This run uses the IHP SG13G2 PDK with a modified .lib file. The gates' delay, capacitance and power values were changed, so the results differ from those of the original IHP SG13G2. The other PDK files (.lef, .gds, wire RC) are unchanged.

**config.mk**
```make
export PLATFORM = ihp-sg13g2
export DESIGN_NAME = sop2_dot_seq_flat
export DESIGN_NICKNAME = d
export VERILOG_FILES = /design/src/rtl/sop2_dot_seq_pkg.sv /design/src/rtl/sop2_dot_seq_if.sv /design/src/rtl/sop2_dot_seq_tag_pipe.sv /design/src/rtl/sop2_dot_seq.sv /design/src/flat_wrapper.sv
export SDC_FILE = /design/constraint.sdc
export NUM_CORES = 1
export LEC_CHECK = 0
export ABC_CLOCK_PERIOD_IN_PS = 7730
export BUFFER_PORTS_ARGS = -buffer_cell sg13g2_buf_4
export CAP_MARGIN = 20
export CORE_MARGIN = 24
export CORE_UTILIZATION = 57
export CTS_BUF_LIST = sg13g2_buf_2
export DETAILED_ROUTE_END_ITERATION = 8
export LIB_FILES = /design/modified/sg13g2_stdcell_typ_1p20V_25C.lib
export PLACE_DENSITY = 0.85
export SETUP_SLACK_MARGIN = 0.05
export SLEW_MARGIN = 20
export SYNTH_ARGS = -nofsm -noshare
export SYNTH_HDL_FRONTEND = slang
export SYNTH_SLANG_ARGS = --single-unit
```
**constraint.sdc**
```tcl
create_clock -name clk -period 7.73 [get_ports clk]
set_input_delay 2.319 -clock clk [delete_from_list [all_inputs] [get_ports clk]]
set_output_delay 2.319 -clock clk [all_outputs]
set_load 0.02 [all_outputs]
```
**src/rtl/sop2_dot_seq_pkg.sv**
```systemverilog
// Shared types and widths for the sop2 dot-product job sequencer.
// Latency: none (declarations only).
// Backpressure: none (declarations only).
package sop2_seq_pkg;

  // Datapath operand / result widths as seen on the int_sop_2_dspchain unit.
  localparam int OPA_W       = 18;
  localparam int OPB_W       = 19;
  localparam int RES_W       = 37;
  localparam int MODE_W      = 11;

  // Clock edges from a change on the datapath inputs to the matching result.
  localparam int DSP_LAT_DEF = 3;

  typedef enum logic [1:0] {
    IDLE  = 2'd0,
    RUN   = 2'd1,
    DRAIN = 2'd2,
    DONE  = 2'd3
  } state_e;

  // One tag rides alongside every issued beat so results can be matched
  // to beats without looking at the datapath itself.
  typedef struct packed {
    logic valid;
    logic last;
  } tag_t;

  // Operand beat as issued to the datapath.
  typedef struct packed {
    logic [OPA_W-1:0] ax;
    logic [OPB_W-1:0] ay;
    logic [OPA_W-1:0] bx;
    logic [OPB_W-1:0] by;
  } beat_t;

  // True in the states that take new operand beats.
  function automatic logic takes_beats(state_e s);
    return (s == IDLE) || (s == RUN);
  endfunction

endpackage

```
**src/rtl/sop2_dot_seq_if.sv**
```systemverilog
// Bundles the operand stream, datapath link and result stream of the sequencer.
// Latency: none (wiring only).
// Backpressure: s_ready / m_ready carried as plain signals; slave is the sequencer side.
interface sop2_dot_seq_if #(
  parameter int ACC_W = 48,
  parameter int CNT_W = 16
);

  // Job configuration
  logic [sop2_seq_pkg::MODE_W-1:0] cfg_mode;

  // Operand beat stream into the sequencer
  logic                            s_valid;
  logic                            s_ready;
  logic                            s_last;
  logic [sop2_seq_pkg::OPA_W-1:0]  s_ax;
  logic [sop2_seq_pkg::OPB_W-1:0]  s_ay;
  logic [sop2_seq_pkg::OPA_W-1:0]  s_bx;
  logic [sop2_seq_pkg::OPB_W-1:0]  s_by;

  // Link to the datapath unit
  logic [sop2_seq_pkg::MODE_W-1:0] dsp_mode_sigs;
  logic [sop2_seq_pkg::OPA_W-1:0]  dsp_ax;
  logic [sop2_seq_pkg::OPB_W-1:0]  dsp_ay;
  logic [sop2_seq_pkg::OPA_W-1:0]  dsp_bx;
  logic [sop2_seq_pkg::OPB_W-1:0]  dsp_by;
  logic [sop2_seq_pkg::RES_W-1:0]  dsp_chainin;
  logic [sop2_seq_pkg::RES_W-1:0]  dsp_resulta;

  // Job result stream out of the sequencer
  logic                            m_valid;
  logic                            m_ready;
  logic [ACC_W-1:0]                m_data;
  logic [CNT_W-1:0]                m_count;

  // Sequencer side
  modport slave (
    input  cfg_mode,
    input  s_valid, s_last, s_ax, s_ay, s_bx, s_by,
    output s_ready,
    output dsp_mode_sigs, dsp_ax, dsp_ay, dsp_bx, dsp_by, dsp_chainin,
    input  dsp_resulta,
    output m_valid, m_data, m_count,
    input  m_ready
  );

  // Environment side: operand fetch, datapath and writeback
  modport master (
    output cfg_mode,
    output s_valid, s_last, s_ax, s_ay, s_bx, s_by,
    input  s_ready,
    input  dsp_mode_sigs, dsp_ax, dsp_ay, dsp_bx, dsp_by, dsp_chainin,
    output dsp_resulta,
    input  m_valid, m_data, m_count,
    output m_ready
  );

endinterface

```
**src/rtl/sop2_dot_seq_tag_pipe.sv**
```systemverilog
// Shift register of {valid, last} tags tracking beats in flight through the datapath.
// Latency: DEPTH edges from tag_in to tag_out.
// Backpressure: none; shifts every cycle, the datapath cannot stall.
module sop2_tag_pipe
  import sop2_seq_pkg::*;
#(
  parameter int DEPTH = DSP_LAT_DEF + 1
) (
  input  logic clk,
  input  logic reset,
  input  tag_t tag_in,
  output tag_t tag_out
);

  tag_t stage_q [DEPTH];

  // Advance every tag one stage per clock; reset drops all in-flight tags.
  always_ff @(posedge clk or posedge reset) begin
    if (reset) begin
      for (int i = 0; i < DEPTH; i++) begin
        stage_q[i] <= '0;
      end
    end else begin
      stage_q[0] <= tag_in;
      for (int i = 1; i < DEPTH; i++) begin
        stage_q[i] <= stage_q[i-1];
      end
    end
  end

  assign tag_out = stage_q[DEPTH-1];

endmodule

```
**src/rtl/sop2_dot_seq.sv**
```systemverilog
// Job sequencer: issues operand beats to one sop2 datapath and sums the returned results.
// Latency: m_valid rises DSP_LAT+1 edges after the last beat of a job is accepted.
// Backpressure: s_ready low from the last beat until the result handshake; m_valid holds until m_ready.
module sop2_dot_seq
  import sop2_seq_pkg::*;
#(
  parameter int DSP_LAT = DSP_LAT_DEF,
  parameter int ACC_W   = 48,
  parameter int CNT_W   = 16
) (
  input  logic          clk,
  input  logic          reset,
  sop2_dot_seq_if.slave bus
);

  state_e            state_q;
  state_e            state_d;
  logic              st_done;
  logic              s_rdy;
  logic              accept;
  logic              res_ack;
  tag_t              tag_in;
  tag_t              tag_out;
  beat_t             beat_in;
  beat_t             beat_q;
  logic [MODE_W-1:0] mode_q;
  logic [ACC_W-1:0]  acc_q;
  logic [CNT_W-1:0]  cnt_q;

  // Readiness is gated by reset so nothing looks accepted while reset is held.
  assign s_rdy   = takes_beats(state_q) & ~reset;
  assign accept  = bus.s_valid & s_rdy;
  assign res_ack = st_done & bus.m_ready;

  // State register.
  always_ff @(posedge clk or posedge reset) begin
    if (reset) begin
      state_q <= IDLE;
    end else begin
      state_q <= state_d;
    end
  end

  // Next-state logic and state-decoded result valid.
  always_comb begin
    state_d = state_q;
    st_done = 1'b0;
    case (state_q)
      IDLE: begin
        if (bus.s_valid) begin
          state_d = bus.s_last ? DRAIN : RUN;
        end
      end
      RUN: begin
        if (bus.s_valid && bus.s_last) begin
          state_d = DRAIN;
        end
      end
      DRAIN: begin
        // The last-tagged result is folded into the accumulator on this edge.
        if (tag_out.valid && tag_out.last) begin
          state_d = DONE;
        end
      end
      DONE: begin
        st_done = 1'b1;
        if (bus.m_ready) begin
          state_d = IDLE;
        end
      end
      default: begin
        state_d = IDLE;
      end
    endcase
  end

  assign beat_in = {bus.s_ax, bus.s_ay, bus.s_bx, bus.s_by};

  // Issue register: present the accepted beat for one cycle, zeros otherwise.
  always_ff @(posedge clk or posedge reset) begin
    if (reset) begin
      beat_q <= '0;
      mode_q <= '0;
    end else begin
      beat_q <= accept ? beat_in : '0;
      // Mode is a per-job setting, captured only with the job's first beat.
      if (accept && (state_q == IDLE)) begin
        mode_q <= bus.cfg_mode;
      end
    end
  end

  assign bus.dsp_mode_sigs = mode_q;
  assign bus.dsp_ax        = beat_q.ax;
  assign bus.dsp_ay        = beat_q.ay;
  assign bus.dsp_bx        = beat_q.bx;
  assign bus.dsp_by        = beat_q.by;
  assign bus.dsp_chainin   = '0;

  // Tag enters at the issue edge; one extra stage covers the issue register
  // so the tag emerges exactly when dsp_resulta holds that beat's result.
  assign tag_in = {accept, accept & bus.s_last};

  sop2_tag_pipe #(
    .DEPTH (DSP_LAT + 1)
  ) u_tag_pipe (
    .clk     (clk),
    .reset   (reset),
    .tag_in  (tag_in),
    .tag_out (tag_out)
  );

  // Accumulate tagged results and count accepted beats; clear on result handshake.
  always_ff @(posedge clk or posedge reset) begin
    if (reset) begin
      acc_q <= '0;
      cnt_q <= '0;
    end else if (res_ack) begin
      acc_q <= '0;
      cnt_q <= '0;
    end else begin
      // Untagged datapath outputs (bubbles, results orphaned by reset) are ignored.
      if (tag_out.valid) begin
        acc_q <= acc_q + ACC_W'(bus.dsp_resulta);
      end
      if (accept) begin
        cnt_q <= cnt_q + 1'b1;
      end
    end
  end

  assign bus.s_ready = s_rdy;
  assign bus.m_valid = st_done;
  assign bus.m_data  = acc_q;
  assign bus.m_count = cnt_q;

endmodule

```
**src/flat_wrapper.sv**
```systemverilog
// flat-port wrapper written by rule: the top's interface ports become plain ports
module sop2_dot_seq_flat import sop2_seq_pkg::*;
#(
  parameter int DSP_LAT = DSP_LAT_DEF,
  parameter int ACC_W   = 48,
  parameter int CNT_W   = 16
)
  (clk, reset, bus_cfg_mode, bus_s_valid, bus_s_last, bus_s_ax, bus_s_ay, bus_s_bx, bus_s_by, bus_s_ready, bus_dsp_mode_sigs, bus_dsp_ax, bus_dsp_ay, bus_dsp_bx, bus_dsp_by, bus_dsp_chainin, bus_dsp_resulta, bus_m_valid, bus_m_data, bus_m_count, bus_m_ready);
  sop2_dot_seq_if #(.ACC_W(ACC_W), .CNT_W(CNT_W)) bus_i ();
  input  logic clk;
  input  logic reset;
  input wire logic [$bits(bus_i.cfg_mode)-1:0] bus_cfg_mode;
  input wire logic [$bits(bus_i.s_valid)-1:0] bus_s_valid;
  input wire logic [$bits(bus_i.s_last)-1:0] bus_s_last;
  input wire logic [$bits(bus_i.s_ax)-1:0] bus_s_ax;
  input wire logic [$bits(bus_i.s_ay)-1:0] bus_s_ay;
  input wire logic [$bits(bus_i.s_bx)-1:0] bus_s_bx;
  input wire logic [$bits(bus_i.s_by)-1:0] bus_s_by;
  output wire logic [$bits(bus_i.s_ready)-1:0] bus_s_ready;
  output wire logic [$bits(bus_i.dsp_mode_sigs)-1:0] bus_dsp_mode_sigs;
  output wire logic [$bits(bus_i.dsp_ax)-1:0] bus_dsp_ax;
  output wire logic [$bits(bus_i.dsp_ay)-1:0] bus_dsp_ay;
  output wire logic [$bits(bus_i.dsp_bx)-1:0] bus_dsp_bx;
  output wire logic [$bits(bus_i.dsp_by)-1:0] bus_dsp_by;
  output wire logic [$bits(bus_i.dsp_chainin)-1:0] bus_dsp_chainin;
  input wire logic [$bits(bus_i.dsp_resulta)-1:0] bus_dsp_resulta;
  output wire logic [$bits(bus_i.m_valid)-1:0] bus_m_valid;
  output wire logic [$bits(bus_i.m_data)-1:0] bus_m_data;
  output wire logic [$bits(bus_i.m_count)-1:0] bus_m_count;
  input wire logic [$bits(bus_i.m_ready)-1:0] bus_m_ready;
  assign bus_i.cfg_mode = bus_cfg_mode;
  assign bus_i.s_valid = bus_s_valid;
  assign bus_i.s_last = bus_s_last;
  assign bus_i.s_ax = bus_s_ax;
  assign bus_i.s_ay = bus_s_ay;
  assign bus_i.s_bx = bus_s_bx;
  assign bus_i.s_by = bus_s_by;
  assign bus_s_ready = bus_i.s_ready;
  assign bus_dsp_mode_sigs = bus_i.dsp_mode_sigs;
  assign bus_dsp_ax = bus_i.dsp_ax;
  assign bus_dsp_ay = bus_i.dsp_ay;
  assign bus_dsp_bx = bus_i.dsp_bx;
  assign bus_dsp_by = bus_i.dsp_by;
  assign bus_dsp_chainin = bus_i.dsp_chainin;
  assign bus_i.dsp_resulta = bus_dsp_resulta;
  assign bus_m_valid = bus_i.m_valid;
  assign bus_m_data = bus_i.m_data;
  assign bus_m_count = bus_i.m_count;
  assign bus_i.m_ready = bus_m_ready;
  sop2_dot_seq #(.DSP_LAT(DSP_LAT), .ACC_W(ACC_W), .CNT_W(CNT_W)) u_core (.clk(clk), .reset(reset), .bus(bus_i));
endmodule
```
**ihp-sg13g2_excerpts/config.mk**
```make
# Excerpt of ihp-sg13g2/config.mk
# The design's config.mk overrides what is set with ?=.
export DONT_USE_CELLS += \
sg13g2_lgcp_1 \
sg13g2_sighold \
sg13g2_slgcp_1 \
sg13g2_dfrbp_2
export MIN_ROUTING_LAYER    ?= Metal2
export MAX_ROUTING_LAYER    ?= Metal5
```
**ihp-sg13g2_excerpts/tech.lef**
```lef
# Excerpt of ihp-sg13g2/lef/sg13g2_tech.lef
LAYER Metal1
  TYPE ROUTING ;
  DIRECTION HORIZONTAL ;
  PITCH 0.42 ;
  WIDTH 0.16 ;
END Metal1
LAYER Metal2
  TYPE ROUTING ;
  DIRECTION VERTICAL ;
  PITCH 0.48 ;
  WIDTH 0.20 ;
END Metal2
LAYER Metal3
  TYPE ROUTING ;
  DIRECTION HORIZONTAL ;
  PITCH 0.42 ;
  WIDTH 0.20 ;
END Metal3
LAYER Metal4
  TYPE ROUTING ;
  DIRECTION VERTICAL ;
  PITCH 0.48 ;
  WIDTH 0.20 ;
END Metal4
LAYER Metal5
  TYPE ROUTING ;
  DIRECTION HORIZONTAL ;
  PITCH 0.42 ;
  WIDTH 0.20 ;
END Metal5
# Excerpt of ihp-sg13g2/lef/sg13g2_stdcell.lef
SITE CoreSite
  CLASS CORE ;
  SIZE 0.48 BY 3.78 ;
END CoreSite
```
**ihp-sg13g2_excerpts/setRC.tcl**
```tcl
# Excerpt of ihp-sg13g2/setRC.tcl
# Resistance in kohm and capacitance in pF, per um of wire. Final timing uses extracted values instead.
set_layer_rc -layer Metal2 -resistance 2.53519E-03 -capacitance 1.69121E-04
set_layer_rc -layer Metal3 -resistance 1.54329E-03 -capacitance 1.82832E-04
set_layer_rc -layer Metal4 -resistance 6.31424E-04 -capacitance 1.66454E-04
set_layer_rc -layer Metal5 -resistance 6.84051E-04 -capacitance 8.57431E-05
set_wire_rc -signal -resistance 2.07259E-03 -capacitance 1.73072E-04
set_wire_rc -clock -resistance 2.48603E-03 -capacitance 1.44812E-04
```
**ihp-sg13g2_excerpts/modified/cells.lib**
```liberty
/* modified .lib: these are not the original PDK's values */
/* An excerpt, not the whole library; the values are the modified ones that the flow read. It holds,
   for a selection of cell families, the type with the most instances after synthesis of the first
   run. It also covers part of the worst setup path after synthesis of the first run. Some of that
   path's arcs have their delay table, with only the index points near the path's slews and loads.
   The other tables are samples, cut to their first index points. Everything else is left out. */
/* /design/modified/sg13g2_stdcell_typ_1p20V_25C.lib (modified) */
library (sg13g2_stdcell_typ_1p20V_25C) {
  delay_model : table_lookup;
  capacitive_load_unit (1,pf);
  leakage_power_unit : "1pW";
  time_unit : "1ns";
  voltage_unit : "1V";
  nom_voltage : 1.2;
  power_lut_template (POWER_7x7ds1) {
    variable_1 : input_transition_time;
    variable_2 : total_output_net_capacitance;
  }
  lu_table_template (TIMING_DELAY_7x7ds1) {
    variable_1 : input_net_transition;
    variable_2 : total_output_net_capacitance;
  }
  power_lut_template (passive_POWER_7x1ds1) {
    variable_1 : input_transition_time;
  }
  cell (sg13g2_a21oi_1) {
    area : 9.072;
    cell_leakage_power : 100.74;
    pin (Y) {
      direction : "output";
      function : "!((A1*A2)+B1)";
      timing () {
        related_pin : "A1";
        timing_sense : negative_unate;
        timing_type : combinational;
        cell_rise (TIMING_DELAY_7x7ds1) {
          index_1 ("0.0186, 0.0966");
          index_2 ("0.001, 0.0234");
          values ( \
            "0.0403428, 0.153685", \
            "0.0624771, 0.181599" \
          );
        }
      }
    }
    pin (A1) {
      direction : "input";
      capacitance : 0.00298378;
      rise_capacitance : 0.00295606;
      fall_capacitance : 0.0030115;
    }
    pin (A2) {
      direction : "input";
      capacitance : 0.003019;
      rise_capacitance : 0.00306486;
      fall_capacitance : 0.00297313;
    }
    pin (B1) {
      direction : "input";
      capacitance : 0.00284951;
      rise_capacitance : 0.00291931;
      fall_capacitance : 0.00277971;
    }
  }
  cell (sg13g2_and2_1) {
    area : 9.072;
    cell_leakage_power : 125.225;
    pin (X) {
      direction : "output";
      function : "(A*B)";
      timing () {
        related_pin : "A";
        timing_sense : positive_unate;
        timing_type : combinational;
        cell_rise (TIMING_DELAY_7x7ds1) {
          index_1 ("0.0186, 0.0966");
          index_2 ("0.001, 0.0234");
          values ( \
            "0.0848608, 0.172905", \
            "0.126064, 0.215354" \
          );
        }
      }
      internal_power () {
        related_pin : "B";
        rise_power (POWER_7x7ds1) {
          index_1 ("0.0186, 0.0966, 0.174");
          index_2 ("0.001, 0.0234");
          values ( \
            "0.00905876, 0.00952533", \
            "0.00877296, 0.00919062", \
            "0.0087209, 0.00906905" \
          );
        }
      }
    }
    pin (A) {
      direction : "input";
      capacitance : 0.00272054;
      rise_capacitance : 0.00272248;
      fall_capacitance : 0.00271859;
    }
    pin (B) {
      direction : "input";
      capacitance : 0.00271365;
      rise_capacitance : 0.00277077;
      fall_capacitance : 0.00265653;
    }
  }
  cell (sg13g2_buf_1) {
    area : 7.2576;
    cell_leakage_power : 84.9441;
    pin (X) {
      direction : "output";
      function : "A";
      timing () {
        related_pin : "A";
        timing_sense : positive_unate;
        timing_type : combinational;
        cell_rise (TIMING_DELAY_7x7ds1) {
          index_1 ("0.0186, 0.0966, 0.174");
          index_2 ("0.001, 0.0234");
          values ( \
            "0.053677, 0.12454", \
            "0.0896122, 0.161166", \
            "0.112091, 0.184441" \
          );
        }
      }
    }
    pin (A) {
      direction : "input";
      capacitance : 0.00192388;
      rise_capacitance : 0.00194882;
      fall_capacitance : 0.00189894;
    }
  }
  cell (sg13g2_dfrbpq_1) {
    area : 48.9888;
    cell_leakage_power : 735.143;
    pin (Q) {
      direction : "output";
      function : "IQ";
      timing () {
        related_pin : "CLK";
        timing_sense : non_unate;
        timing_type : rising_edge;
        cell_rise (TIMING_DELAY_7x7ds1) {
          index_1 ("0.0186, 0.0966, 0.174");
          index_2 ("0.001, 0.0234, 0.039");
          values ( \
            "0.135991, 0.192754, 0.230439", \
            "0.168678, 0.225941, 0.263727", \
            "0.19101, 0.248168, 0.285944" \
          );
        }
      }
    }
    pin (CLK) {
      direction : "input";
      capacitance : 0.00276968;
      rise_capacitance : 0.00296935;
      fall_capacitance : 0.00253673;
      internal_power () {
        rise_power (passive_POWER_7x1ds1) {
          index_1 ("0.0186, 0.0966");
          values ( \
            "0.0121515, 0.0117266" \
          );
        }
      }
    }
    pin (D) {
      direction : "input";
      capacitance : 0.00141962;
      rise_capacitance : 0.00140953;
      fall_capacitance : 0.00142972;
    }
    pin (RESET_B) {
      direction : "input";
      capacitance : 0.00508666;
      rise_capacitance : 0.00509659;
      fall_capacitance : 0.00507838;
    }
    ff (IQ,IQN) {
      clear : "RESET_B'";
      clocked_on : "CLK";
      next_state : "D";
    }
  }
  cell (sg13g2_inv_1) {
    area : 5.4432;
    cell_leakage_power : 90.0946;
    pin (Y) {
      direction : "output";
      function : "!(A)";
      timing () {
        related_pin : "A";
        timing_sense : negative_unate;
        timing_type : combinational;
        cell_rise (TIMING_DELAY_7x7ds1) {
          index_1 ("0.0186, 0.0966");
          index_2 ("0.001, 0.0234");
          values ( \
            "0.0213873, 0.0882928", \
            "0.0414267, 0.132474" \
          );
        }
      }
    }
    pin (A) {
      direction : "input";
      capacitance : 0.00249468;
      rise_capacitance : 0.0025397;
      fall_capacitance : 0.00244967;
    }
  }
  cell (sg13g2_mux2_1) {
    area : 18.144;
    cell_leakage_power : 268.51;
    pin (X) {
      direction : "output";
      function : "(!S*A0)+(S*A1)";
      timing () {
        related_pin : "A0";
        timing_sense : positive_unate;
        timing_type : combinational;
        cell_rise (TIMING_DELAY_7x7ds1) {
          index_1 ("0.0186, 0.0966");
          index_2 ("0.001, 0.0234");
          values ( \
            "0.0606548, 0.114873", \
            "0.08792, 0.142394" \
          );
        }
      }
    }
    pin (A0) {
      direction : "input";
      capacitance : 0.00261372;
      rise_capacitance : 0.00265363;
      fall_capacitance : 0.0025738;
    }
    pin (A1) {
      direction : "input";
      capacitance : 0.00271153;
      rise_capacitance : 0.00275129;
      fall_capacitance : 0.00267178;
    }
    pin (S) {
      direction : "input";
      capacitance : 0.00474729;
      rise_capacitance : 0.00479079;
      fall_capacitance : 0.00470379;
    }
  }
  cell (sg13g2_nand2_1) {
    area : 7.2576;
    cell_leakage_power : 119.431;
    pin (Y) {
      direction : "output";
      function : "!(A*B)";
      timing () {
        related_pin : "A";
        timing_sense : negative_unate;
        timing_type : combinational;
        cell_rise (TIMING_DELAY_7x7ds1) {
          index_1 ("0.0186, 0.0966, 0.174");
          index_2 ("0.001, 0.0234");
          values ( \
            "0.0249898, 0.0955463", \
            "0.0480762, 0.142464", \
            "0.0595972, 0.179639" \
          );
        }
      }
    }
    pin (A) {
      direction : "input";
      capacitance : 0.00297251;
      rise_capacitance : 0.00301547;
      fall_capacitance : 0.00292955;
    }
    pin (B) {
      direction : "input";
      capacitance : 0.00306746;
      rise_capacitance : 0.00318891;
      fall_capacitance : 0.00294601;
    }
  }
  cell (sg13g2_nor2_1) {
    area : 7.2576;
    cell_leakage_power : 72.9727;
    pin (Y) {
      direction : "output";
      function : "!(A+B)";
    }
    pin (A) {
      direction : "input";
      capacitance : 0.00316231;
      rise_capacitance : 0.00313267;
      fall_capacitance : 0.00319195;
    }
    pin (B) {
      direction : "input";
      capacitance : 0.00303582;
      rise_capacitance : 0.00311248;
      fall_capacitance : 0.00295915;
    }
  }
  cell (sg13g2_nor2_2) {
    area : 10.8864;
    pin (Y) {
      direction : "output";
      function : "!(A+B)";
      timing () {
        related_pin : "B";
        timing_sense : negative_unate;
        timing_type : combinational;
        cell_rise (TIMING_DELAY_7x7ds1) {
          index_1 ("0.0186, 0.0966");
          index_2 ("0.001, 0.0234");
          values ( \
            "0.027023, 0.086406", \
            "0.0448789, 0.115921" \
          );
        }
      }
    }
    pin (A) {
      direction : "input";
      capacitance : 0.00603545;
      rise_capacitance : 0.0059879;
      fall_capacitance : 0.006083;
    }
    pin (B) {
      direction : "input";
      capacitance : 0.00582849;
      rise_capacitance : 0.00598116;
      fall_capacitance : 0.00567581;
    }
  }
  cell (sg13g2_o21ai_1) {
    area : 9.072;
    cell_leakage_power : 122.841;
    pin (Y) {
      direction : "output";
      function : "!((A1+A2)*B1)";
      timing () {
        related_pin : "A1";
        timing_sense : negative_unate;
        timing_type : combinational;
        cell_rise (TIMING_DELAY_7x7ds1) {
          index_1 ("0.0186, 0.0966");
          index_2 ("0.001, 0.0234");
          values ( \
            "0.0768677, 0.257171", \
            "0.109651, 0.294437" \
          );
        }
      }
    }
    pin (A1) {
      direction : "input";
      capacitance : 0.00273096;
      rise_capacitance : 0.00280599;
      fall_capacitance : 0.00265593;
    }
    pin (A2) {
      direction : "input";
      capacitance : 0.00270589;
      rise_capacitance : 0.00285731;
      fall_capacitance : 0.00255446;
    }
    pin (B1) {
      direction : "input";
      capacitance : 0.0025998;
      rise_capacitance : 0.00267269;
      fall_capacitance : 0.00252691;
    }
  }
  cell (sg13g2_or2_1) {
    area : 9.072;
    cell_leakage_power : 94.2139;
    pin (X) {
      direction : "output";
      function : "(A+B)";
      timing () {
        related_pin : "A";
        timing_sense : positive_unate;
        timing_type : combinational;
        cell_rise (TIMING_DELAY_7x7ds1) {
          index_1 ("0.0186, 0.0966");
          index_2 ("0.001, 0.0234, 0.039");
          values ( \
            "0.059185, 0.128458, 0.174063", \
            "0.0982069, 0.168029, 0.21369" \
          );
        }
      }
    }
    pin (A) {
      direction : "input";
      capacitance : 0.00224656;
      rise_capacitance : 0.00223796;
      fall_capacitance : 0.00225515;
    }
    pin (B) {
      direction : "input";
      capacitance : 0.00209038;
      rise_capacitance : 0.00213755;
      fall_capacitance : 0.0020432;
    }
  }
  cell (sg13g2_tielo) {
    area : 7.2576;
    cell_leakage_power : 76.9378;
    pin (L_LO) {
      direction : "output";
      function : "0";
    }
  }
  cell (sg13g2_xnor2_1) {
    area : 14.5152;
    cell_leakage_power : 309.68;
    pin (Y) {
      direction : "output";
      function : "!(A^B)";
      timing () {
        related_pin : "A";
        timing_sense : non_unate;
        timing_type : combinational;
        cell_rise (TIMING_DELAY_7x7ds1) {
          index_1 ("0.0186, 0.0966, 0.174");
          index_2 ("0.001, 0.0234, 0.039");
          values ( \
            "0.0576599, 0.1976, 0.292928", \
            "0.0868541, 0.231698, 0.327412", \
            "0.10499, 0.261149, 0.35769" \
          );
        }
      }
      internal_power () {
        related_pin : "B";
        rise_power (POWER_7x7ds1) {
          index_1 ("0.0186, 0.0966");
          index_2 ("0.001, 0.0234, 0.039");
          values ( \
            "0.00970469, 0.00966435, 0.00944418", \
            "0.00929331, 0.00948565, 0.00943891" \
          );
        }
      }
    }
    pin (A) {
      direction : "input";
      capacitance : 0.00646506;
      rise_capacitance : 0.00650323;
      fall_capacitance : 0.00642689;
    }
    pin (B) {
      direction : "input";
      capacitance : 0.00585156;
      rise_capacitance : 0.00587605;
      fall_capacitance : 0.00582706;
    }
  }
}
```
Results with the modified .lib:
# Use of the excerpt's cells after synthesis of the first run
synth_cells_by_type:
  columns: ["cell", "count", "total_area_um2"]
  rows:
  - ["dfrbpq_1", 159, 7789.2]
  - ["nor2_1", 102, 740.3]
  - ["buf_1", 92, 667.7]
  - ["and2_1", 89, 807.4]
  - ["nand2_1", 66, 479.0]
  - ["xnor2_1", 56, 812.9]
  - ["o21ai_1", 37, 335.7]
  - ["inv_1", 32, 174.2]
  - ["a21oi_1", 30, 272.2]
  - ["or2_1", 22, 199.6]
  - ["mux2_1", 16, 290.3]
  - ["nor2_2", 3, 32.7]
  - ["tielo", 1, 7.3]
  - ["types not in the excerpt (21)", 246, 3015.2]
  - ["all cells", 951, 15623.5]

# Worst setup path after synthesis of the first run, arc by arc
# No wires, ideal clock.
synth_launch:
  path_type: "input -> output"
  port_arrival_ns: 2.3190
synth_path_arcs:
  columns: ["cell", "arc", "edges", "input_transition_ns", "fanout", "load_cap_pF", "cell_delay_ns"]
  rows:
  - ["nor2_2", "B->Y", "fall->rise", 0.0000, 2, 0.0228, 0.0778]
synth_capture:
  t_arrival_ns: 2.3968
  required_time_ns: 5.4110
  slack_ns: 3.0142

Results with the modified .lib:
==> results of run 1 <==
cells by family (layout without fill, tap and decap cells):
logic type	after synthesis	after routing
AND/OR/NAND/NOR	410	410
flip-flops	159	159
buffers and inverters	155	428
AO/OA/AOI/OAI	113	113
XOR/XNOR	97	97
multiplexers	16	16
other	1	37
area by class of cell:
| type | count | area (um2) | area share, % |
|---|---|---|---|
| sequential | 159 | 7790 | 39.4 |
| multi-input combinational | 636 | 6550 | 33.2 |
| timing repair buffer | 346 | 4520 | 22.9 |
| clock buffer | 49 | 445 | 2.25 |
| tie | 37 | 269 | 1.36 |
| inverter | 32 | 174 | 0.882 |
| clock inverter | 1 | 5.44 | 0.0276 |
worst max-delay path by stage:
| stage | slack, ns | depth (start not counted) | end |
|---|---|---|---|
| floorplan | 2.48 | 1 | u_core.bus.dsp_ax[0] |
| global placement | 2.87 | 3 | bus_s_ready |
| detailed placement | 2.87 | 3 | bus_s_ready |
| CTS | 2.86 | 3 | bus_s_ready |
| global route | 2.86 | 3 | bus_s_ready |
| finish | 2.87 | 3 | bus_s_ready |
cell usage in the layout (no fill, tap or decap), drive strengths merged, types with 14 or more instances in the layout:
master,count
a21o,22
a21oi,30
a221oi,15
and2,89
and3,14
buf,395
dfrbpq,159
inv,33
mux2,16
nand2,66
nand3,33
nor2,105
nor3,15
nor4,14
o21ai,37
or2,22
tielo,37
xnor2,56
xor2,41
layer usage:
layer   up-vias  GRT usage [%]
Metal1     3769              -
Metal2     3323           26.2
Metal3      123           18.0
Metal4        2              0
Metal5        -              0
power by group:
group,switching [W],internal (W),total [W]
clock,0.000192,0.0000952,0.000288
sequential,0.0000966,0.00144,0.00154
combinational,0.000411,0.000322,0.000733
synthesized netlist by cell type:
cell type  instances  area share, %
dfrbpq_1         159             50
nor2_1           102            4.7
buf_1             92            4.3
and2_1            89            5.2
nand2_1           66            3.1
xnor2_1           56            5.2
xor2_1            41            3.8
o21ai_1           37            2.1
nand3_1           33            1.9
inv_1             32            1.1
a21oi_1           30            1.7
or2_1             22            1.3
a21o_1            21            1.7
buf_2             16           0.93
mux2_1            16            1.9
a221oi_1          15            1.4
nor3_1            15           0.87
and3_1            12           0.98
nand4_1           12           0.84
nand2b_1          11           0.64
nor4_1            11           0.77
a22oi_1            9           0.62
buf_8              8            1.2
nor2b_1            8           0.46
buf_4              7           0.65
and4_1             6           0.56
or3_1              6           0.49
or4_1              5           0.46
nand3b_1           4           0.33
nor2_2             3           0.21
nor4_2             3           0.42
and3_2             2           0.16
a21o_2             1          0.093
tielo              1          0.046
sequential cells by signal, indices dropped and copies added (netlist names):
register	count
u_core.bus.dsp_ax	18
u_core.bus.dsp_ay	19
u_core.bus.dsp_bx	18
u_core.bus.dsp_by	19
u_core.bus.dsp_mode_sigs	11
u_core.bus.m_count	16
u_core.bus.m_data	48
u_core.state_q	2
u_core.u_tag_pipe.stage_q	6
u_core.u_tag_pipe.tag_out	2
worst max-delay path: stages:
cell and delay, ns:
buf_4 0.06, nor2_2 0.05, buf_4 0.11
metrics by stage:
| stage | util (%) | power (W) | instance area, um2 | cells | worst slack, ns |
|---|---|---|---|---|---|
| floorplan | - | 0.00205 | 15900 | 987 | 2.48 |
| global placement | 71.9 | 0.00227 | 19300 | 1210 | 2.87 |
| detailed placement | 71.9 | 0.00229 | 19300 | 1210 | 2.87 |
| CTS | 73.6 | 0.00257 | 19800 | 1260 | 2.86 |
| global route | 73.6 | 0.00268 | 19800 | 1260 | 2.86 |
| finish | 73.6 | 0.00256 | 19800 | 1260 | 2.87 |
==> out/qor.csv, run 1 <==
metric;value;unit
Tmin final;4.86;ns
first-pass GRT wire length;55400;um
Mapped Cells;951;
HP Class;flip-flop to flip-flop;
worst-path maximum fanout;2;
R2R Path Start;u_core.bus.m_data[7];
worst skew pair latency;0.47;ns
routed length on Metal3;17500;um
multiplexer share of the synthesized area;1.86;%
Pins Over Slew Limit;0;
DRT Wirelength;37500;um
Clock transition at path regs;0.06;ns
P_leak;720;nW
Final HPWL DP;30200;um
Tapcells;0;
worst hold path startpoint;u_core.u_tag_pipe.stage_q[2];
WL Metal2;19500;um
Final setup viols;0;
row count;43;
Buffers on Ports;277;
share of cells above drive strength 1;26.6;%
Vias/cell;5.73;
Max-Cap Viols;0;
total die area;0.0456;mm2
first-pass detailed-route iteration total;5;
DR vias;7217;
final hold slack;0.174;ns
Startpoint Class;primary input;
pwr dens;130;mW/mm2
clk root buf;buf_2;
Inserted Diodes;0;
clk_skew;0.0274;ns
initial DRC count;419;
setup TNS;0;ns
Die Y;214;um
Compound-Gate Fraction of Synth Area;7.71;%
f_max;206;MHz
hold buffer count at CTS;0;
sequential share of the synthesized area;49.9;%
residual DRC count;0;
core area;0.0268;mm2
Worst Reg-to-Reg Cells;13;
nets;1388;
depth of the CTS H-tree;5;
max-fanout violation count;1;
initial core utilization;58.2;%
Critical Path Start;reset;
Mapped Area;0.0156;mm2
fill count;1167;
Max Buffers Root-to-Sink;3;
unrepaired setup endpoints after global routing;false;
syn_area_per_cell;16.4;um2
distinct cell type count after synthesis;34;
Yosys Warn Count;1;
Setup Buffers After CTS;0;
endpoints failing hold;0;
main combinational cell family by area after synthesis;simple AND/OR/NAND/NOR gates;
violated checks;fanout limit;
Final ANT Viol Nets;0;
largest net degree at the start of global routing;17;
TritonCTS clock tree;built;
final worst-path cycle share;62.9;%
FF+latch count, synth;159;
hold depth;0;
xor-xnor portion of the synthesized cell area;9.01;%
CTS resizes;0;
final RePlAce weighted congestion;0.622;
simple-gate portion of the synthesized area;23.3;%
FF-to-FF End;u_core.bus.m_data[34];
worst path arrival time;2.54;ns
Area growth syn-to-layout;26.4;%
WS Path Type;primary input to output pin;
vias in the first global route;7401;
Die X;214;um
Req. time, crit path;5.41;ns
Metal4 wire length;539;um
clk sinks;159;
antenna violations before repair;0;
max_slew headroom;85.7;%
r2r setup slk;5.37;ns
status;finished, violations left;
worst vdd ir;0.00132;V
CP endpoint kind;output pin;
total CTS buffers;49;
total track usage;10.8;%
total grt overflow;0;
Slew @ Worst Pin;0.360;ns
DR top layer;Metal5;
WHS Endpoint;u_core.u_tag_pipe.tag_out[0];
routed length per placed instance;29.8;um
IO Count;315;
Note: power is estimated with default switching activity, not from simulation.
==> run 2: changes to the inputs <==
Settings changed: ABC_CLOCK_PERIOD_IN_PS 7730 to 4800, CORE_UTILIZATION 57 to 53, PLACE_DENSITY 0.85 to 0.8.
Clock period 7.73 ns to 4.8 ns, I/O delays scaled along.
Results with the modified .lib:
==> run 2 against run 1 <==
The flow still finishes with violations (fanout limit). Cell count about the same. Sequential share of layout area about the same. Worst hold slack worse by 0.0050 ns. Sequential power up 61%. Setup slack worse by 1.3 ns. Wire length down 2.8%. First-iteration DRC count down 27%. Largest cell class unchanged.
==> out/qor.csv, run 2 (synthesis gave the netlist of run 1 again) <==
metric;value;unit;change
Buffers on Ports;277;;unchanged
Inserted Diodes;0;;unchanged
antenna violations before repair;0;;unchanged
footprint of the multi-input gates;0.00655;mm2;unchanged
share of cells above drive strength 1;26.6;%;+0.058 points
DRT Wirelength;36500;um;-2.8%
initial core utilization;54.8;%;-3.4 points
status;finished, violations left;;
WS Path Type;primary input to flip-flop;;
clk_skew;0.0403;ns;+0.0129 ns
CTS resizes;0;;unchanged
clk root buf;buf_2;;
Final Util;69.3;%;-4.3 points
register area;0.00779;mm2;unchanged
dpl ws;1.16;ns;-1.70 ns
combinational share of power;28.5;%;about the same
Tapcells;0;;unchanged
hold buffer count at CTS;0;;unchanged
Net Sw Frac;27.1;%;-0.23 points
Final setup viols;0;;unchanged
first-pass GRT wire length;53500;um;-3.5%
pwr dens;208;mW/mm2;+60%
most frequent cells in the layout;277 x buf_4, 159 x dfrbpq_1, 102 x nor2_1;;
violated checks;fanout limit;;
Final ANT Viol Nets;0;;unchanged
max reg flops;48;;unchanged
Setup Buffers After CTS;0;;unchanged
sequential share of power;60.3;%;+0.2 points
max_slew headroom;84.8;%;-0.90 points
total CTS buffers;49;;unchanged
Area growth syn-to-layout;26.5;%;about the same
nets;1389;;+0.072%
worst skew pair latency;0.48;ns;about the same
clk sinks;159;;unchanged
setup TNS;0;ns;unchanged
Clock transition at path regs;0.07;ns;about the same
DP Area;0.0193;mm2;about the same
commonest non-fill, non-tap cell in the layout;buf_4;;
total track usage;9.87;%;-0.96 points
DR vias;7029;;-2.6%
vias in the first global route;7274;;-1.7%
first-pass detailed-route iteration total;4;;-1
Die X;220;um;+2.9%
unrepaired setup endpoints after global routing;false;;
FF-to-FF End;u_core.bus.m_data[34];;
f_max;313;MHz;
Worst Reg-to-Reg Cells;13;;unchanged
Slew @ Worst Pin;0.382;ns;+0.0225 ns
Final Cell Area;0.0198;mm2;about the same
largest net degree at the start of global routing;17;;unchanged
Max Buffers Root-to-Sink;3;;unchanged
core area;0.0285;mm2;+6.2%
Req. time, crit path;5.16;ns;-0.25 ns
Pins Over Slew Limit;0;;unchanged
Max-Cap Viols;0;;unchanged
IO Count;315;;unchanged
CP endpoint kind;flip-flop;;
initial DRC count;307;;-27%
final setup margin;1.61;ns;-1.26 ns
residual DRC count;0;;unchanged
Switch Pwr;0.00111;W;+59%
hold depth;0;;unchanged
final RePlAce weighted congestion;0.619;;-0.48%
worst vdd ir;0.00330;V;+150%
Int Pwr;0.00300;W;+61%
TritonCTS clock tree;built;;
clock share of power;11.2;%;about the same
Die Y;220;um;+2.9%
final worst-path cycle share;66.5;%;
Final HPWL DP;30500;um;+0.80%
depth of the CTS H-tree;5;;unchanged
worst hold path startpoint;u_core.u_tag_pipe.stage_q[4];;
endpoints failing hold;0;;unchanged
P_leak;837;nW;+16%
worst path arrival time;3.55;ns;+1.01 ns
fill count;1374;;+18%
R2R Path Start;u_core.bus.m_data[7];;
HP Class;flip-flop to flip-flop;;
routed length per placed instance;28.9;um;-2.9%
row count;44;;+2.3%
r2r setup slk;2.43;ns;-2.94 ns
Vias/cell;5.57;;-2.7%
WHS Endpoint;u_core.u_tag_pipe.stage_q[2];;
total grt overflow;0;;unchanged
Startpoint Class;primary input;;
Tmin final;3.19;ns;
max-fanout violation count;1;;unchanged
total die area;0.0483;mm2;+5.8%
worst-path maximum fanout;8;;+6
[run 2: cell type report]
cell class                 instances  area share (%)
sequential                       159            39.4
tie                               37            1.36
multi-input combinational        636            33.1
clock buffer                      49            2.25
inverter                          32           0.881
clock inverter                     1          0.0275
timing repair buffer             347            22.9
[run 2: stage by stage]
stage | hold WS, ns | cells | power [W]
after floorplan | 0.159 | 987 | 0.00330
after detailed placement | 0.162 | 1211 | 0.00369
after global placement | 0.160 | 1211 | 0.00367
after CTS | 0.167 | 1261 | 0.00412
after global routing | 0.174 | 1261 | 0.00430
final | 0.169 | 1261 | 0.00411
[run 2: power by group through the flow]
stage	clock network (W)	registers, W	logic, W
5_1_grt	0.000519	0.00250	0.00128
3_3_place_gp	0	0.00251	0.00115
4_1_cts	0.000461	0.00248	0.00118
6_report	0.000459	0.00248	0.00117
3_5_place_dp	0	0.00252	0.00117
2_1_floorplan	0	0.00258	0.000719
[run 2: worst max-delay path by stage]
stage	from	to	slack (ns)	depth (start not counted)
5_1_grt	bus_dsp_resulta[7]	u_core.bus.m_data[34]	1.56	14
4_1_cts	bus_dsp_resulta[7]	u_core.bus.m_data[34]	1.65	14
6_report	bus_dsp_resulta[7]	u_core.bus.m_data[34]	1.61	14
3_5_place_dp	bus_dsp_resulta[7]	u_core.bus.m_data[34]	1.16	14
3_3_place_gp	bus_dsp_resulta[7]	u_core.bus.m_data[34]	1.25	14
2_1_floorplan	reset	u_core.bus.dsp_ax[0]	0.43	1
[run 2: worst max-delay path, stage by stage]
cell and delay, ns:
buf_4 0.08, buf_1 0.15, nand3_1 0.12, a21oi_1 0.08, nor3_1 0.04, a221oi_1 0.28
a21o_1 0.24, a221oi_1 0.12, or4_1 0.29, and2_1 0.21, and4_1 0.18, nor4_2 0.14
xor2_1 0.14, nor2_1 0.03
[run 2: metal layers]
layer	track usage, %	vias up	wire [um]
Metal5	0	-	6
Metal4	0	4	427
Metal3	16.8	117	17500
Metal2	23.3	3138	18600
Metal1	-	3770	-
==> run 3: changes to the inputs <==
Settings changed: ABC_CLOCK_PERIOD_IN_PS 4800 to 3250.
Clock period 4.8 ns to 3.25 ns, I/O delays scaled along.
Results with the modified .lib:
==> run 3 against run 2 <==
Clock power is 45% higher. Clock skew shrank 0.015 ns. Sequential share of layout area about the same. Via count shrank 3.0%. Global-route usage about the same. Cell area is 0.11% higher. Setup slack got worse by 1.0 ns. Largest power group unchanged. Sequential power up 48%. Utilization grew 0.076 points. The run still ends with fanout limit unresolved. First-iteration DRC count is 6.2% higher. Non-clock buffer count increased by 3.
==> out/qor.csv, run 3 (synthesis gave the netlist of run 1 again) <==
metric;value;unit;change
CTS resizes;0;;unchanged
nets;1392;;+0.22%
CP endpoint kind;flip-flop;;
Req. time, crit path;3.58;ns;-1.58 ns
total die area;0.0483;mm2;unchanged
total CTS buffers;49;;unchanged
max_slew headroom;85.3;%;+0.54 points
Tapcells;0;;unchanged
final non-filler cell total;1264;;+0.24%
P_leak;836;nW;-0.15%
Die Y;220;um;unchanged
total track usage;9.83;%;-0.044 points
Die X;220;um;unchanged
clk_skew;0.0255;ns;-0.0148 ns
Setup Buffers After CTS;0;;unchanged
worst vdd ir;0.00415;V;+26%
HP Class;flip-flop to flip-flop;;
worst-path maximum fanout;5;;-3
total grt overflow;0;;unchanged
Placed Cells;1214;;+0.25%
first-pass GRT wire length;53600;um;+0.21%
TritonCTS clock tree;built;;
Final ANT Viol Nets;0;;unchanged
setup TNS;0;ns;unchanged
Max Buffers Root-to-Sink;3;;unchanged
violated checks;fanout limit;;
Max-Cap Viols;0;;unchanged
initial DRC count;326;;+6.2%
largest net degree at the start of global routing;17;;unchanged
Buffers on Ports;277;;unchanged
IO Count;315;;unchanged
worst path arrival time;2.99;ns;-0.56 ns
endpoints failing hold;0;;unchanged
clk root buf;buf_2;;
CP Cell Sequence;buf_4 -> xor2_1 -> and4_1 -> and4_1 -> or3_1 -> a221oi_1 -> or4_1 -> and2_1 -> and4_1 -> nor4_2 -> xor2_1 -> nor2_1;;
clk sinks;159;;unchanged
most frequent cells in the layout;277 x buf_4, 159 x dfrbpq_1, 102 x nor2_1;;
max reg flops;48;;unchanged
core area;0.0285;mm2;unchanged
unrepaired setup endpoints after global routing;false;;
first-pass detailed-route iteration total;4;;unchanged
hold buffer count at CTS;0;;unchanged
Most common cell on crit path;and4_1;;
Metal4 wire length;368;um;-14%
pwr dens;306;mW/mm2;+47%
routed length per placed instance;28.5;um;-1.4%
Pins Over Slew Limit;0;;unchanged
DRT Wirelength;36100;um;-1.1%
Startpoint Class;primary input;;
status;finished, violations left;;
DR top layer;Metal4;;
routed length on Metal3;17200;um;-1.6%
Final HPWL DP;30200;um;-0.89%
Slowest cell on crit path;and4_1;;
share of cells above drive strength 1;26.6;%;-0.063 points
antenna violations before repair;0;;unchanged
final RePlAce weighted congestion;0.621;;+0.31%
Slew @ Worst Pin;0.369;ns;-0.0135 ns
Inserted Diodes;0;;unchanged
DR vias;6820;;-3.0%
Tmin final;2.65;ns;
Final setup viols;0;;unchanged
WL Metal2;18500;um;-0.38%
initial core utilization;54.8;%;unchanged
worst skew pair latency;0.45;ns;-0.03 ns
Vias/cell;5.40;;-3.2%
row count;44;;unchanged
WS Path Type;primary input to flip-flop;;
Area growth syn-to-layout;26.6;%;
depth of the CTS H-tree;5;;unchanged
f_max;377;MHz;
max-fanout violation count;1;;unchanged
Critical Path Max Stage Delay;0.32;ns;+0.03 ns
commonest non-fill, non-tap cell in the layout;buf_4;;
residual DRC count;0;;unchanged
final worst-path cycle share;81.6;%;
Clock transition at path regs;0.07;ns;about the same
vias in the first global route;7319;;+0.62%
-- run 3: cell count changes in the layout (fill, tap and decap cells not counted) --
cell / previous run / this run
buf_1: 69 / 73
buf_2: 50 / 49
inv_1: 33 / 32
inv_2: 0 / 1
-- run 3: area by class of cell --
class	instances	area [um2]
Clock buffer	49	445
Clock inverter	1	5.44
Fill cell	1368	8720
Inverter	32	176
Multi-Input combinational cell	636	6550
Sequential cell	159	7790
Tie cell	37	269
Timing Repair Buffer	350	4550
-- run 3: final timing paths --
check | from | end | slack [ns] | cells after the start
setup / recovery | bus_dsp_resulta[22] | u_core.bus.m_data[34] | 0.60 | 12
hold / removal | u_core.u_tag_pipe.stage_q[4] | u_core.u_tag_pipe.stage_q[2] | 0.16 | 0
setup reg to reg | u_core.bus.m_data[22] | u_core.bus.m_data[34] | 0.96 | 11
hold reg to reg | u_core.u_tag_pipe.stage_q[4] | u_core.u_tag_pipe.stage_q[2] | 0.16 | 0
max in group asynchronous | reset | u_core.bus.dsp_ax[0] | 1.63 | 5
min in group asynchronous | reset | u_core.state_q[0] | 0.78 | 2
-- run 3: per-stage QoR --
step	power [W]	hold slack (ns)	instance area (um2)	utilization [%]	setup WS (ns)
6_report	0.00606	0.165	19800	69.4	0.597
5_1_grt	0.00637	0.164	19800	69.4	0.564
4_1_cts	0.00609	0.164	19800	69.4	0.623
3_5_place_dp	0.00545	0.160	19300	67.8	0.162
3_3_place_gp	0.00542	0.160	19300	67.8	0.253
2_1_floorplan	0.00486	0.159	15900	-	0.374
-- run 3: metal layers --
| layer | vias to the layer above | GRT usage, % |
|---|---|---|
| Metal2 | 2982 | 23.1 |
| Metal4 | 0 | 0.110 |
| Metal1 | 3774 | - |
| Metal3 | 64 | 16.7 |
| Metal5 | - | 0 |
-- run 3: where the power goes --
part	switching, W	internal (W)	total [W]
logic	0.000961	0.000767	0.00173
registers	0.000229	0.00344	0.00367
clock network	0.000437	0.000226	0.000664
total	0.00163	0.00443	0.00606
-- run 3: critical path, delay by kind of cell --
family                    cells  cell delay (ns)
and+or+nand+nor               8             1.53
buffers and inverters         1             0.09
xor gates and xnor gates      2             0.30
AOI/OAI and AO/OA             1             0.09
